===== config.mk =====
export PLATFORM = ihp-sg13g2
export DESIGN_NAME = scan_mux
export DESIGN_NICKNAME = d
export VERILOG_FILES = /design/src/rtl/scan_mux.sv
export SDC_FILE = /design/constraint.sdc
export NUM_CORES = 1
export LEC_CHECK = 0
export ABC_AREA = 1
export BUFFER_PORTS_ARGS = -buffer_cell sg13g2_buf_2
export CAP_MARGIN = 5
export CELL_PAD_IN_SITES_DETAIL_PLACEMENT = 0
export CELL_PAD_IN_SITES_GLOBAL_PLACEMENT = 2
export CORE_MARGIN = 24
export CORE_UTILIZATION = 23
export CTS_BUF_LIST = sg13g2_buf_4
export DETAILED_ROUTE_END_ITERATION = 8
export MAX_ROUTING_LAYER = Metal4
export PLACE_DENSITY_LB_ADDON = 0.15
export SLEW_MARGIN = 20
export SYNTH_ARGS = -nofsm -noshare
export SYNTH_HDL_FRONTEND = slang
export SYNTH_SLANG_ARGS = --single-unit

===== constraint.sdc =====
create_clock -name clk -period 3.91 [get_ports clk]
set_clock_uncertainty 0.2 [all_clocks]
set_input_delay 0.391 -clock clk [delete_from_list [all_inputs] [get_ports clk]]
set_output_delay 0.391 -clock clk [all_outputs]
set_load 0.005 [all_outputs]

===== src/rtl/scan_mux.sv =====
// ---------------------------------------------------------------------------
// scan_mux -- N-channel, W-bit registered data selector with manual and
// automatic round-robin scanning.
//
// In manual mode the channel comes from sel_in (out-of-range values are
// ignored). In auto mode a dwell counter holds each channel for DWELL cycles
// before stepping to the next one, wrapping from CHANNELS-1 back to 0, so a
// display can cycle through its inputs without anyone touching the switches.
//
// Parameters:
//   WIDTH    bit width of each channel
//   CHANNELS number of channels (2..16, not necessarily a power of two)
//   SEL_W    width of the selection ports (2**SEL_W >= CHANNELS)
//   DWELL    cycles each channel is held in auto mode (>= 1)
//
// Ports:
//   clk      system clock, rising edge
//   rst      synchronous active-high reset
//   din      packed channel data, channel k at [k*WIDTH +: WIDTH]
//   mode     0 = manual, 1 = auto scan
//   sel_in   manual channel selection
//   hold     auto mode only: freezes the dwell counter and current channel
//   dout     registered data of the selected channel
//   sel_out  registered index of the selected channel
//   step     one-cycle pulse in the cycle sel_out takes a new value
// ---------------------------------------------------------------------------
module scan_mux #(
    parameter int WIDTH    = 8,
    parameter int CHANNELS = 4,
    parameter int SEL_W    = 2,
    parameter int DWELL    = 50000000
) (
    input  logic                      clk,
    input  logic                      rst,
    input  logic [CHANNELS*WIDTH-1:0] din,
    input  logic                      mode,
    input  logic [SEL_W-1:0]          sel_in,
    input  logic                      hold,
    output logic [WIDTH-1:0]          dout,
    output logic [SEL_W-1:0]          sel_out,
    output logic                      step
);

    // A counter that must reach DWELL-1 needs clog2(DWELL) bits; DWELL=1
    // still gets a one-bit counter that simply stays at zero.
    localparam int               CNT_W    = (DWELL > 1) ? $clog2(DWELL) : 1;
    localparam logic [CNT_W-1:0] CNT_LAST = CNT_W'(DWELL - 1);
    localparam logic [SEL_W-1:0] SEL_LAST = SEL_W'(CHANNELS - 1);

    // Reject parameter sets the selector cannot represent.
    if (CHANNELS < 2 || CHANNELS > 16) begin : g_bad_channels
        $error("scan_mux: CHANNELS must be in 2..16");
    end
    if ((1 << SEL_W) < CHANNELS) begin : g_bad_sel_w
        $error("scan_mux: SEL_W too narrow for CHANNELS");
    end
    if (DWELL < 1) begin : g_bad_dwell
        $error("scan_mux: DWELL must be at least 1");
    end

    logic [SEL_W-1:0] sel_q,  sel_d;
    logic [CNT_W-1:0] cnt_q,  cnt_d;
    logic [WIDTH-1:0] dout_q, dout_d;
    logic             step_q, step_d;

    // Selection and dwell counter next state.
    always_comb begin
        sel_d = sel_q;
        cnt_d = cnt_q;
        if (!mode) begin
            // Manual: counter parked at 0 so a later switch to auto starts
            // with a full dwell on the current channel.
            cnt_d = '0;
            if (int'(sel_in) < CHANNELS) begin
                sel_d = sel_in;
            end
        end else if (!hold) begin
            if (cnt_q == CNT_LAST) begin
                cnt_d = '0;
                // Explicit wrap: CHANNELS need not be a power of two.
                sel_d = (sel_q == SEL_LAST) ? '0 : sel_q + SEL_W'(1);
            end else begin
                cnt_d = cnt_q + CNT_W'(1);
            end
        end
    end

    // Data uses the selection being registered this edge, so dout and
    // sel_out always describe the same channel.
    always_comb begin
        dout_d = '0;
        for (int k = 0; k < CHANNELS; k++) begin
            if (int'(sel_d) == k) begin
                dout_d = din[k*WIDTH +: WIDTH];
            end
        end
    end

    // Pulse only on an actual change; reselecting the same channel is silent.
    always_comb begin
        step_d = (sel_d != sel_q);
    end

    always_ff @(posedge clk) begin
        if (rst) begin
            sel_q  <= '0;
            cnt_q  <= '0;
            dout_q <= '0;
            step_q <= 1'b0;
        end else begin
            sel_q  <= sel_d;
            cnt_q  <= cnt_d;
            dout_q <= dout_d;
            step_q <= step_d;
        end
    end

    assign dout    = dout_q;
    assign sel_out = sel_q;
    assign step    = step_q;

endmodule


==> run_results.csv, run 1 <==
group,metric,value,unit
timing,finalSetupViolCount,0,
worst_setup_path,cpMaxStageDelayCell,"dfrbpq_1",
detailed_routing,routed_wl,8.842,mm
timing,hold_viol_final,0,
clock_tree,clock_latency,0.23,ns
worst_setup_path,worstRegToRegCells,16,
global_routing,top_usage_layer,"Metal2",
yosys,synth_cell_types,28,
layout,area_growth,20.28,%
placement,port_buffers,48,
layout,antenna_cells,0,
detailed_routing,metal2Wirelength,4.477,mm
global_routing,grt_overflow,0,
global_routing,grt_use_metal4,0,%
worst_setup_path,required,3.82,ns
global_routing,grt_pass1_wl,13.76,mm
detailed_routing,wl_per_cell,22.97,um
die,start_util,23.48,%
die,rows,34,
yosys,ys_seq_area_share,45.85,%
clock_tree,root_buffer,"buf_4",
placement,gp_congestion,0.6306,
placement,dp_hpwl,7.204,mm
worst_setup_path,crit_type,"reg -> reg",
global_routing,use_metal3,7.167,%
die,core,16840,um2
power_and_ir_drop,p_leak,759.5,nW
timing,rsz0062_at_grt,"false",
layout,layout_common_cells,"nand2_1 (53), buf_2 (48), nor2_1 (40)",
layout,final_nets,422,
yosys,syn_area,3954,um2
yosys,synth_area_per_cell,13.78,um2
clock_tree,clk_path_buf_depth,2,
timing,worst_slew_pin_slew,0.3670,ns
global_routing,grt_pass1_vias,2183,
clock_tree,cts_made_buffers,9,
die,tapCellCount,0,
timing,slew_violations,0,
detailed_routing,drc_errors,0,
timing,tns,0,ns
clock_tree,cts_tree,"built",
worst_setup_path,startpoint_type,"register",
detailed_routing,antenna_left,0,
worst_setup_path,cp_max_fo,8,
detailed_routing,drtIter0Drc,57,
placement,pre_cts_ws,1.707,ns
yosys,yosys_warnings,1,
detailed_routing,dr_total_vias,1962,
min_path,holdCritPathClass,"reg -> reg",
detailed_routing,dr.pass1.iters,4,
global_routing,grt_max_degree,9,
clock_tree,h-tree-depth,3,
power_and_ir_drop,power.density,163.0,nW/um2
global_routing,track_usage,5.515,%
worst_setup_path,path_common_cell,"nand2_1",
min_path,whs_path_depth,2,
timing,post-route-period-util,50.60,%
global_routing,antenna_found_initial,0,
die,die_y,179.1,um
timing,fmax,0.5054,GHz
timing,fanout_violations,0,
clock_tree,cts.sinks,37,
worst_setup_path,path_cells,"nand2_1 -> nor2_1 -> nand3_1 -> nor2b_2 -> nand3_1 -> inv_1 -> nor2_2 -> nand2_1 -> nand2_2 -> buf_1 -> buf_1 -> nor2_2 -> nand2_1 -> nand2_1 -> nor2_1 -> nor2b_1",
flow_run,max_cap_violations,0,
die,die_w,179.1,um
clock_tree,postCtsHoldBufs,0,
layout,layout_commonest_cell,"nand2_1",
detailed_routing,dr_wl_metal4,5,um
layout,drive_gt1_share,21.04,%
clock_tree,post-cts-setup-buffers,0,
worst_setup_path,crit_path_max_incr_delay,0.21,ns
detailed_routing,vias_per_cell,5.096,
outcome,status,"finished clean",
global_routing,metal2_usage,8.884,%
timing,min_period,1.979,ns
placement,place_inst,373,
worst_setup_path,cp_data_arrival_time,1.89,ns
power_and_ir_drop,ir_drop,2181,uV
clock_tree,ctsResizeCount,0,
clock_tree,cts.clk_slew.worst_paths,0.04,ns
yosys,synth-seq-cells,37,
detailed_routing,wl_metal3,4.359,mm
layout,stdcell_count,385,
worst_setup_path,critPathCaptureType,"register",
yosys,synthCells,287,
die,dieArea,32080,um2
die,num_io_pins,49,
timing,relSlewSlack,85.36,%
timing,fin_ws,1.931,ns
==> kinds of logic (layout without fill, tap and decap cells) <==
logic type,after synthesis,count (layout),synth area share (%)
compound gates,20,20,4.911
xor+xnor,2,2,0.7343
buf+inv,37,99,7.067
flops,37,37,45.85
other cells,1,37,0.1836
simple gates,190,190,41.26
==> critical path, delay by kind of cell (launching register included) <==
kind / cells / cell delay [ns]
buffers and inverters: 3 / 0.36
DFF: 1 / 0.21
and+or+nand+nor: 13 / 1.10
==> registers in the layout (all words and copies together), names as in the netlist <==
name     count
cnt_q       26
dout         8
sel_out      2
step         1
==> power by group <==
part           total (mW)  switching (mW)  internal [mW]
combinational      0.0666          0.0377         0.0289
sequential          0.525         0.00262          0.523
clock               0.183          0.0957         0.0868
total               0.775           0.136          0.638
==> through the flow <==
stage | hold WS, ns | power, mW | cell area (um2) | util (%)
2_1_floorplan | 0.08370 | 0.5718 | 4215 | -
3_3_place_gp | 0.1055 | 0.6012 | 4609 | 27.36
3_5_place_dp | 0.1070 | 0.5995 | 4609 | 27.36
4_1_cts | 0.1109 | 0.7860 | 4756 | 28.24
5_1_grt | 0.1012 | 0.8113 | 4756 | 28.24
6_report | 0.1124 | 0.7749 | 4756 | 28.24
==> cells in the mapped netlist <==
cell,number,area share (%)
a21o_1,2,0.64
a21oi_1,11,2.5
a21oi_2,1,0.37
and2_1,2,0.46
and3_1,1,0.32
and4_1,1,0.37
buf_1,1,0.18
buf_4,1,0.37
buf_8,3,1.8
dfrbpq_1,37,46
inv_1,31,4.3
inv_8,1,0.46
nand2_1,53,9.7
nand2_2,12,3.3
nand2b_1,1,0.23
nand2b_2,1,0.37
nand3_1,35,8.0
nand4_1,5,1.4
nor2_1,40,7.3
nor2_2,5,1.4
nor2b_1,10,2.3
nor2b_2,3,0.96
nor3_1,18,4.1
nor3_2,1,0.41
nor4_1,2,0.55
o21ai_1,6,1.4
tiehi,1,0.18
xnor2_1,2,0.73
==> layout make-up <==
type,instances,area (um2)
Sequential cell,37,1813
Timing Repair Buffer,55,486.3
Inverter,32,186.9
Multi-Input combinational cell,212,1854
Fill cell,1208,12090
Tie cell,37,268.5
Clock inverter,3,16.33
Clock buffer,9,130.6
==> per-layer routing <==
metal	vias to the layer above	part of all wire, %
Metal5	-	0
Metal4	0	0.057
Metal3	2	49
Metal2	848	51
Metal1	1112	-
==> final timing paths <==
kind / slack (ns) / start / endpoint
hold / removal: 0.11 / cnt_q[6]$_SDFFE_PP0N_ / cnt_q[6]$_SDFFE_PP0N_
hold reg to reg: 0.11 / cnt_q[6]$_SDFFE_PP0N_ / cnt_q[6]$_SDFFE_PP0N_
setup reg to reg: 1.93 / cnt_q[14]$_SDFFE_PP0N_ / dout[5]$_SDFF_PP0_
setup / recovery: 1.93 / cnt_q[14]$_SDFFE_PP0N_ / dout[5]$_SDFF_PP0_
Power figures use the tool's default switching activity.
==> run 2: changes to the inputs <==
==> constraint.sdc (replaced) <==
create_clock -name clk -period 1.69 [get_ports clk]
set_clock_uncertainty 0.2 [all_clocks]
set_input_delay 0.169 -clock clk [delete_from_list [all_inputs] [get_ports clk]]
set_output_delay 0.169 -clock clk [all_outputs]
set_load 0.005 [all_outputs]
==> run 2 against run 1 <==
Compared with the run above:
- design area up 14%
- combinational power rose to 2.9 times the previous value
- clock power up 130%
- die area unchanged
- non-clock buffer count up 55
- highest routed layer unchanged
- count of clock-buffer cells in the layout unchanged
- utilization up 3.9 points
- fmax up 23%
- register-to-register slack worse by 1.8 ns
- sequential share of layout area down 4.2 points
- critical path type unchanged
==> run_results.csv, run 2 (synthesized netlist as in run 1, its figures left out) <==
group,metric,value,unit
layout,antenna_cells,0,
min_path,holdCritPathClass,"in -> reg",
global_routing,grt_pass1_vias,2304,
clock_tree,h-tree-depth,3,
detailed_routing,antenna_left,0,
detailed_routing,wl_per_cell,20.50,um
min_path,whs_path_depth,5,
global_routing,antenna_found_initial,0,
timing,fin_ws,0.08638,ns
detailed_routing,routed_wl,9.022,mm
clock_tree,root_buffer,"buf_4",
flow_run,max_cap_violations,0,
layout,layout_commonest_cell,"buf_2",
global_routing,grt_max_degree,9,
clock_tree,cts_tree,"built",
detailed_routing,drc_errors,0,
layout,drive_gt1_share,28.64,%
worst_setup_path,crit_path_max_incr_delay,0.21,ns
die,core,16840,um2
timing,slew_violations,0,
layout,stdcell_count,440,
clock_tree,clock_latency,0.23,ns
worst_setup_path,path_cells,"nand2_2 -> nor2_2 -> nand2_2 -> nor2b_2 -> nand4_1 -> nand3_1 -> nand2_2 -> buf_8 -> nor2_2 -> nand2_1 -> nand2_1 -> nor2_1 -> nor2b_1",
worst_setup_path,crit_buf_inv,1,
detailed_routing,dr_total_vias,2146,
power_and_ir_drop,p_leak,725.5,nW
layout,area_growth,37.08,%
power_and_ir_drop,power.density,338.6,nW/um2
global_routing,grt_overflow,0,
detailed_routing,dr_wl_metal4,6,um
timing,fanout_violations,0,
die,start_util,23.48,%
placement,gp_congestion,0.6308,
detailed_routing,vias_per_cell,4.877,
layout,layout_common_cells,"buf_2 (54), nand2_1 (44), buf_1 (40)",
global_routing,grt_pass1_wl,13.77,mm
worst_setup_path,worstRegToRegCells,13,
global_routing,track_usage,5.463,%
worst_setup_path,r2r_end,"dout[5]$_SDFF_PP0_",
layout,largest-register,"cnt_q",
placement,pre_cts_ws,0.02324,ns
die,tapCellCount,0,
clock_tree,clk_path_buf_depth,2,
worst_setup_path,startpoint_type,"register",
worst_setup_path,critPathLaunch,"cnt_q[0]$_SDFFE_PP0N_",
detailed_routing,wl_metal3,4.410,mm
placement,dp_hpwl,7.275,mm
min_path,hp-start,"din[31]",
detailed_routing,drtIter0Drc,53,
worst_setup_path,cp_max_fo,8,
worst_setup_path,required,1.60,ns
worst_setup_path,cpMaxStageDelayCell,"dfrbpq_2",
placement,port_buffers,48,
worst_setup_path,cp_data_arrival_time,1.51,ns
timing,hold_viol_final,0,
worst_setup_path,crit_type,"reg -> reg",
clock_tree,cts.clk_slew.worst_paths,0.04,ns
timing,relSlewSlack,90.23,%
power_and_ir_drop,ir_drop,4555,uV
die,rows,34,
power_and_ir_drop,power.total,1.835,mW
worst_setup_path,path_common_cell,"nand2_2",
die,die_y,179.1,um
outcome,status,"finished clean",
min_path,whs_endpoint,"dout[7]$_SDFF_PP0_",
timing,min_period,1.604,ns
timing,tns,0,ns
worst_setup_path,r2r_slack,0.09,ns
detailed_routing,dr.pass1.iters,4,
die,die_w,179.1,um
worst_setup_path,critPathCaptureType,"register",
layout,n_fill_cell,1184,
layout,final_nets,477,
placement,place_inst,402,
timing,post-route-period-util,94.89,%
timing,rsz0062_at_grt,"true",
timing,finalSetupViolCount,0,
die,dieArea,32080,um2
timing,fmax,0.6236,GHz
worst_setup_path,crit_family,"simple AND/OR/NAND/NOR gates",
layout,largest_register_ffs,26,
timing,worst_slew_pin_slew,0.2450,ns
die,num_io_pins,49,
clock_tree,cts_made_buffers,9,
worst_setup_path,r2r_start,"cnt_q[0]$_SDFFE_PP0N_",
detailed_routing,metal2Wirelength,4.605,mm
clock_tree,cts.sinks,37,
-- run 2: cell types whose count changed in the layout (fill, tap and decap cells not counted), moves of 6 or more --
cell	before	now
nor2_2	5	15
nand2_1	53	44
nand2_2	12	21
buf_2	48	54
nor2_1	40	30
dfrbpq_2	0	13
buf_1	7	40
dlygate4sd3_1	0	12
dfrbpq_1	37	24
-- run 2: final cells by class --
class | instances | area, um2 | area share [%]
Multi-Input combinational cell | 212 | 1923 | 35.49
Inverter | 32 | 192.3 | 3.549
Timing Repair Buffer | 110 | 1052 | 19.42
Sequential cell | 37 | 1836 | 33.88
Clock inverter | 3 | 16.33 | 0.3013
Tie cell | 37 | 268.5 | 4.955
Clock buffer | 9 | 130.6 | 2.410
-- run 2: how the worst max path moves through the flow --
stage / depth (start not counted) / to / slack, ns
floorplan: 14 / dout[6]$_SDFF_PP0_ / 0.25
detailed placement: 15 / dout[6]$_SDFF_PP0_ / 0.02
global placement: 15 / dout[7]$_SDFF_PP0_ / 0.04
finish: 13 / dout[5]$_SDFF_PP0_ / 0.09
global route: 14 / dout[0]$_SDFF_PP0_ / -0.08
CTS: 13 / dout[6]$_SDFF_PP0_ / 0.02
-- run 2: power breakdown --
| part | switching, mW | internal [mW] |
|---|---|---|
| clock | 0.221 | 0.201 |
| combinational | 0.0959 | 0.100 |
| sequential | 0.00568 | 1.21 |
| total | 0.322 | 1.51 |
-- run 2: metrics by stage --
step | cell area [um2] | hold slack (ns) | util (%)
global placement | 4859 | 0.1041 | 28.85
floorplan | 4215 | 0.02172 | -
global route | 5420 | 0.005174 | 32.18
CTS | 5169 | 0.0005138 | 30.69
detailed placement | 4859 | 0.1005 | 28.85
finish | 5420 | 0.01207 | 32.18
-- run 2: tightest hold or removal path: cells and delay by family --
kind / cells / cell delay, ns
and+or+nand+nor: 4 / 0.17
buffers and inverters: 1 / 0.06
-- run 2: metal layers --
| metal | GRT usage, % | share of wire, % |
|---|---|---|
| Metal3 | 7.365 | 49 |
| Metal4 | 0 | 0.067 |
| Metal2 | 8.456 | 51 |
| Metal5 | - | 0 |
-- run 2: timing repair --
action                                  in CTS  in global routing
hold buffers                                10                  2
setup buffers                                0                 15
resized for setup                            0                 36
hold endpoints to repair                     8                  1
endpoints found under the setup margin       0                 16
==> run 3: changes to the inputs <==
--- a/config.mk
+++ b/config.mk
@@ -16,6 +16,7 @@
 export DETAILED_ROUTE_END_ITERATION = 8
 export MAX_ROUTING_LAYER = Metal4
 export PLACE_DENSITY_LB_ADDON = 0.15
+export RECOVER_POWER = 100
 export SLEW_MARGIN = 20
 export SYNTH_ARGS = -nofsm -noshare
 export SYNTH_HDL_FRONTEND = slang
==> run 3 against run 2 <==
Compared with the run above:
- fmax about the same
- global-route usage unchanged
- worst hold slack improved by 0.0021 ns
- critical path depth did not move
- register-to-register slack barely moved
- setup slack barely moved
- design area decreased by 0.40%
- flip-flop and latch count is the same
- combinational power decreased by 2%
- wire length down 0.14%
- die area is the same
- highest routed layer unchanged
==> run_results.csv, run 3 (synthesized netlist as in run 1, its figures left out) <==
group,metric,value,unit
outcome,status,"finished clean",
timing,finalSetupViolCount,0,
worst_setup_path,crit_type,"reg -> reg",
layout,fin_area,5398,um2
die,dieArea,32080,um2
timing,rsz0062_at_grt,"true",
power_and_ir_drop,p_switching,321.6,uW
power_and_ir_drop,power.density,339.1,nW/um2
worst_setup_path,startpoint_type,"register",
timing,slew_violations,0,
detailed_routing,routed_wl,9.009,mm
power_and_ir_drop,clkPwrFrac,23.0,%
power_and_ir_drop,power.total,1.830,mW
die,num_io_pins,49,
worst_setup_path,required,1.60,ns
global_routing,grt_pass1_wl,13.77,mm
global_routing,antenna_found_initial,0,
timing,holdWs,0.01413,ns
global_routing,track_usage,5.463,%
detailed_routing,dr.pass1.iters,4,
timing,worst_slew_pin_slew,0.2447,ns
power_and_ir_drop,p_leak,725.4,nW
clock_tree,root_buffer,"buf_4",
layout,area_growth,36.53,%
detailed_routing,drtIter0Drc,64,
timing,relSlewSlack,90.24,%
power_and_ir_drop,swShare,17.57,%
global_routing,grt_overflow,0,
power_and_ir_drop,seqPwrFrac,66.5,%
clock_tree,clk_path_buf_depth,2,
layout,final_nets,477,
power_and_ir_drop,p_int,1.508,mW
die,die_w,179.1,um
die,core,16840,um2
timing,fmax,0.6236,GHz
timing,min_period,1.603,ns
layout,largest_register_ffs,26,
die,die_y,179.1,um
power_and_ir_drop,combinationalPowerShare,10.5,%
detailed_routing,wl_per_cell,20.48,um
placement,place_area,4859,um2
layout,largest-register,"cnt_q",
layout,stdcell_count,440,
clock_tree,cts_made_buffers,9,
global_routing,grt_max_degree,9,
clock_tree,h-tree-depth,3,
detailed_routing,antenna_left,0,
placement,dp_hpwl,7.275,mm
layout,drive_gt1_share,26.14,%
layout,layout_common_cells,"buf_1 (50), nand2_1 (44), buf_2 (44)",
placement,pre_cts_ws,0.02324,ns
detailed_routing,dr_total_vias,2137,
timing,fanout_violations,0,
power_and_ir_drop,ir_drop,4556,uV
detailed_routing,drc_errors,0,
min_path,holdCritPathClass,"in -> reg",
timing,tns,0,ns
timing,post-route-period-util,94.88,%
timing,hold_viol_final,0,
detailed_routing,vias_per_cell,4.857,
layout,antenna_cells,0,
placement,gp_congestion,0.6308,
die,rows,34,
layout,n_fill_cell,1188,
worst_setup_path,cp_max_fo,8,
clock_tree,cts_tree,"built",
die,start_util,23.48,%
timing,fin_ws,0.08653,ns
worst_setup_path,critPathCaptureType,"register",
worst_setup_path,cp_data_arrival_time,1.51,ns
clock_tree,clock_latency,0.23,ns
layout,final_util,32.05,%
placement,place_inst,402,
clock_tree,cts.sinks,37,
flow_run,max_cap_violations,0,
global_routing,grt_pass1_vias,2304,
die,tapCellCount,0,
clock_tree,cts.clk_slew.worst_paths,0.04,ns
placement,port_buffers,48,
layout,layout_commonest_cell,"buf_1",
## run 3: cell count changes in the layout (fill, tap and decap cells not counted)
| cell | change |
|---|---|
| buf_1 | +10 |
| buf_2 | -10 |
| nor2_2 | -1 |
| nor2_1 | +1 |
## run 3: layout make-up
class                   count  area [um2]  area share, %
multi-input cells         212        1920          35.56
tie cells                  37       268.5          4.975
clock buffers               9       130.6          2.420
repair buffers            110        1034          19.16
clock inverters             3       16.33         0.3025
flip-flops and latches     37        1836          34.02
inverters                  32       192.3          3.563
## run 3: path summary, 6_finish.rpt
check / startpoint / endpoint / cells after the start / slack [ns]
hold reg to reg: cnt_q[6]$_SDFFE_PP0N_ / cnt_q[6]$_SDFFE_PP0N_ / 2 / 0.11
setup reg to reg: cnt_q[0]$_SDFFE_PP0N_ / dout[5]$_SDFF_PP0_ / 13 / 0.09
hold / removal: din[31] / dout[7]$_SDFF_PP0_ / 5 / 0.01
setup / recovery: cnt_q[0]$_SDFFE_PP0N_ / dout[5]$_SDFF_PP0_ / 13 / 0.09
## run 3: power by group through the flow
stage / Clock, mW / Combinational [mW] / Sequential (mW)
after floorplan: 0 / 0.0933 / 1.23
after global placement: 0 / 0.173 / 1.23
after detailed placement: 0 / 0.170 / 1.23
after CTS: 0.452 / 0.185 / 1.21
after global routing: 0.480 / 0.215 / 1.22
final: 0.422 / 0.192 / 1.22
## run 3: timing repair
action                     4_1_cts  5_1_grt
hold endpoints to repair         8        1
hold buffers                    10        2
setup buffers                    0       15
setup endpoints to repair        0       16
resized for setup                0       36
## run 3: metal layers
metal   vias to the layer above  global-route usage (%)  wire (um)
Metal3                        2                   7.365       4423
Metal2                      910                   8.456       4550
Metal1                     1225                       -          -
Metal4                        0                       0         35
Metal5                        -                       -          0
## run 3: critical path, cell delays in order (launching register included)
cell and delay (ns):
dfrbpq_2 0.21, nand2_2 0.07, nor2_2 0.07, nand2_2 0.08
nor2b_2 0.09, nand4_1 0.16, nand3_1 0.09, nand2_2 0.13
buf_8 0.12, nor2_2 0.10, nand2_1 0.06, nand2_1 0.04
nor2_1 0.03, nor2b_1 0.04
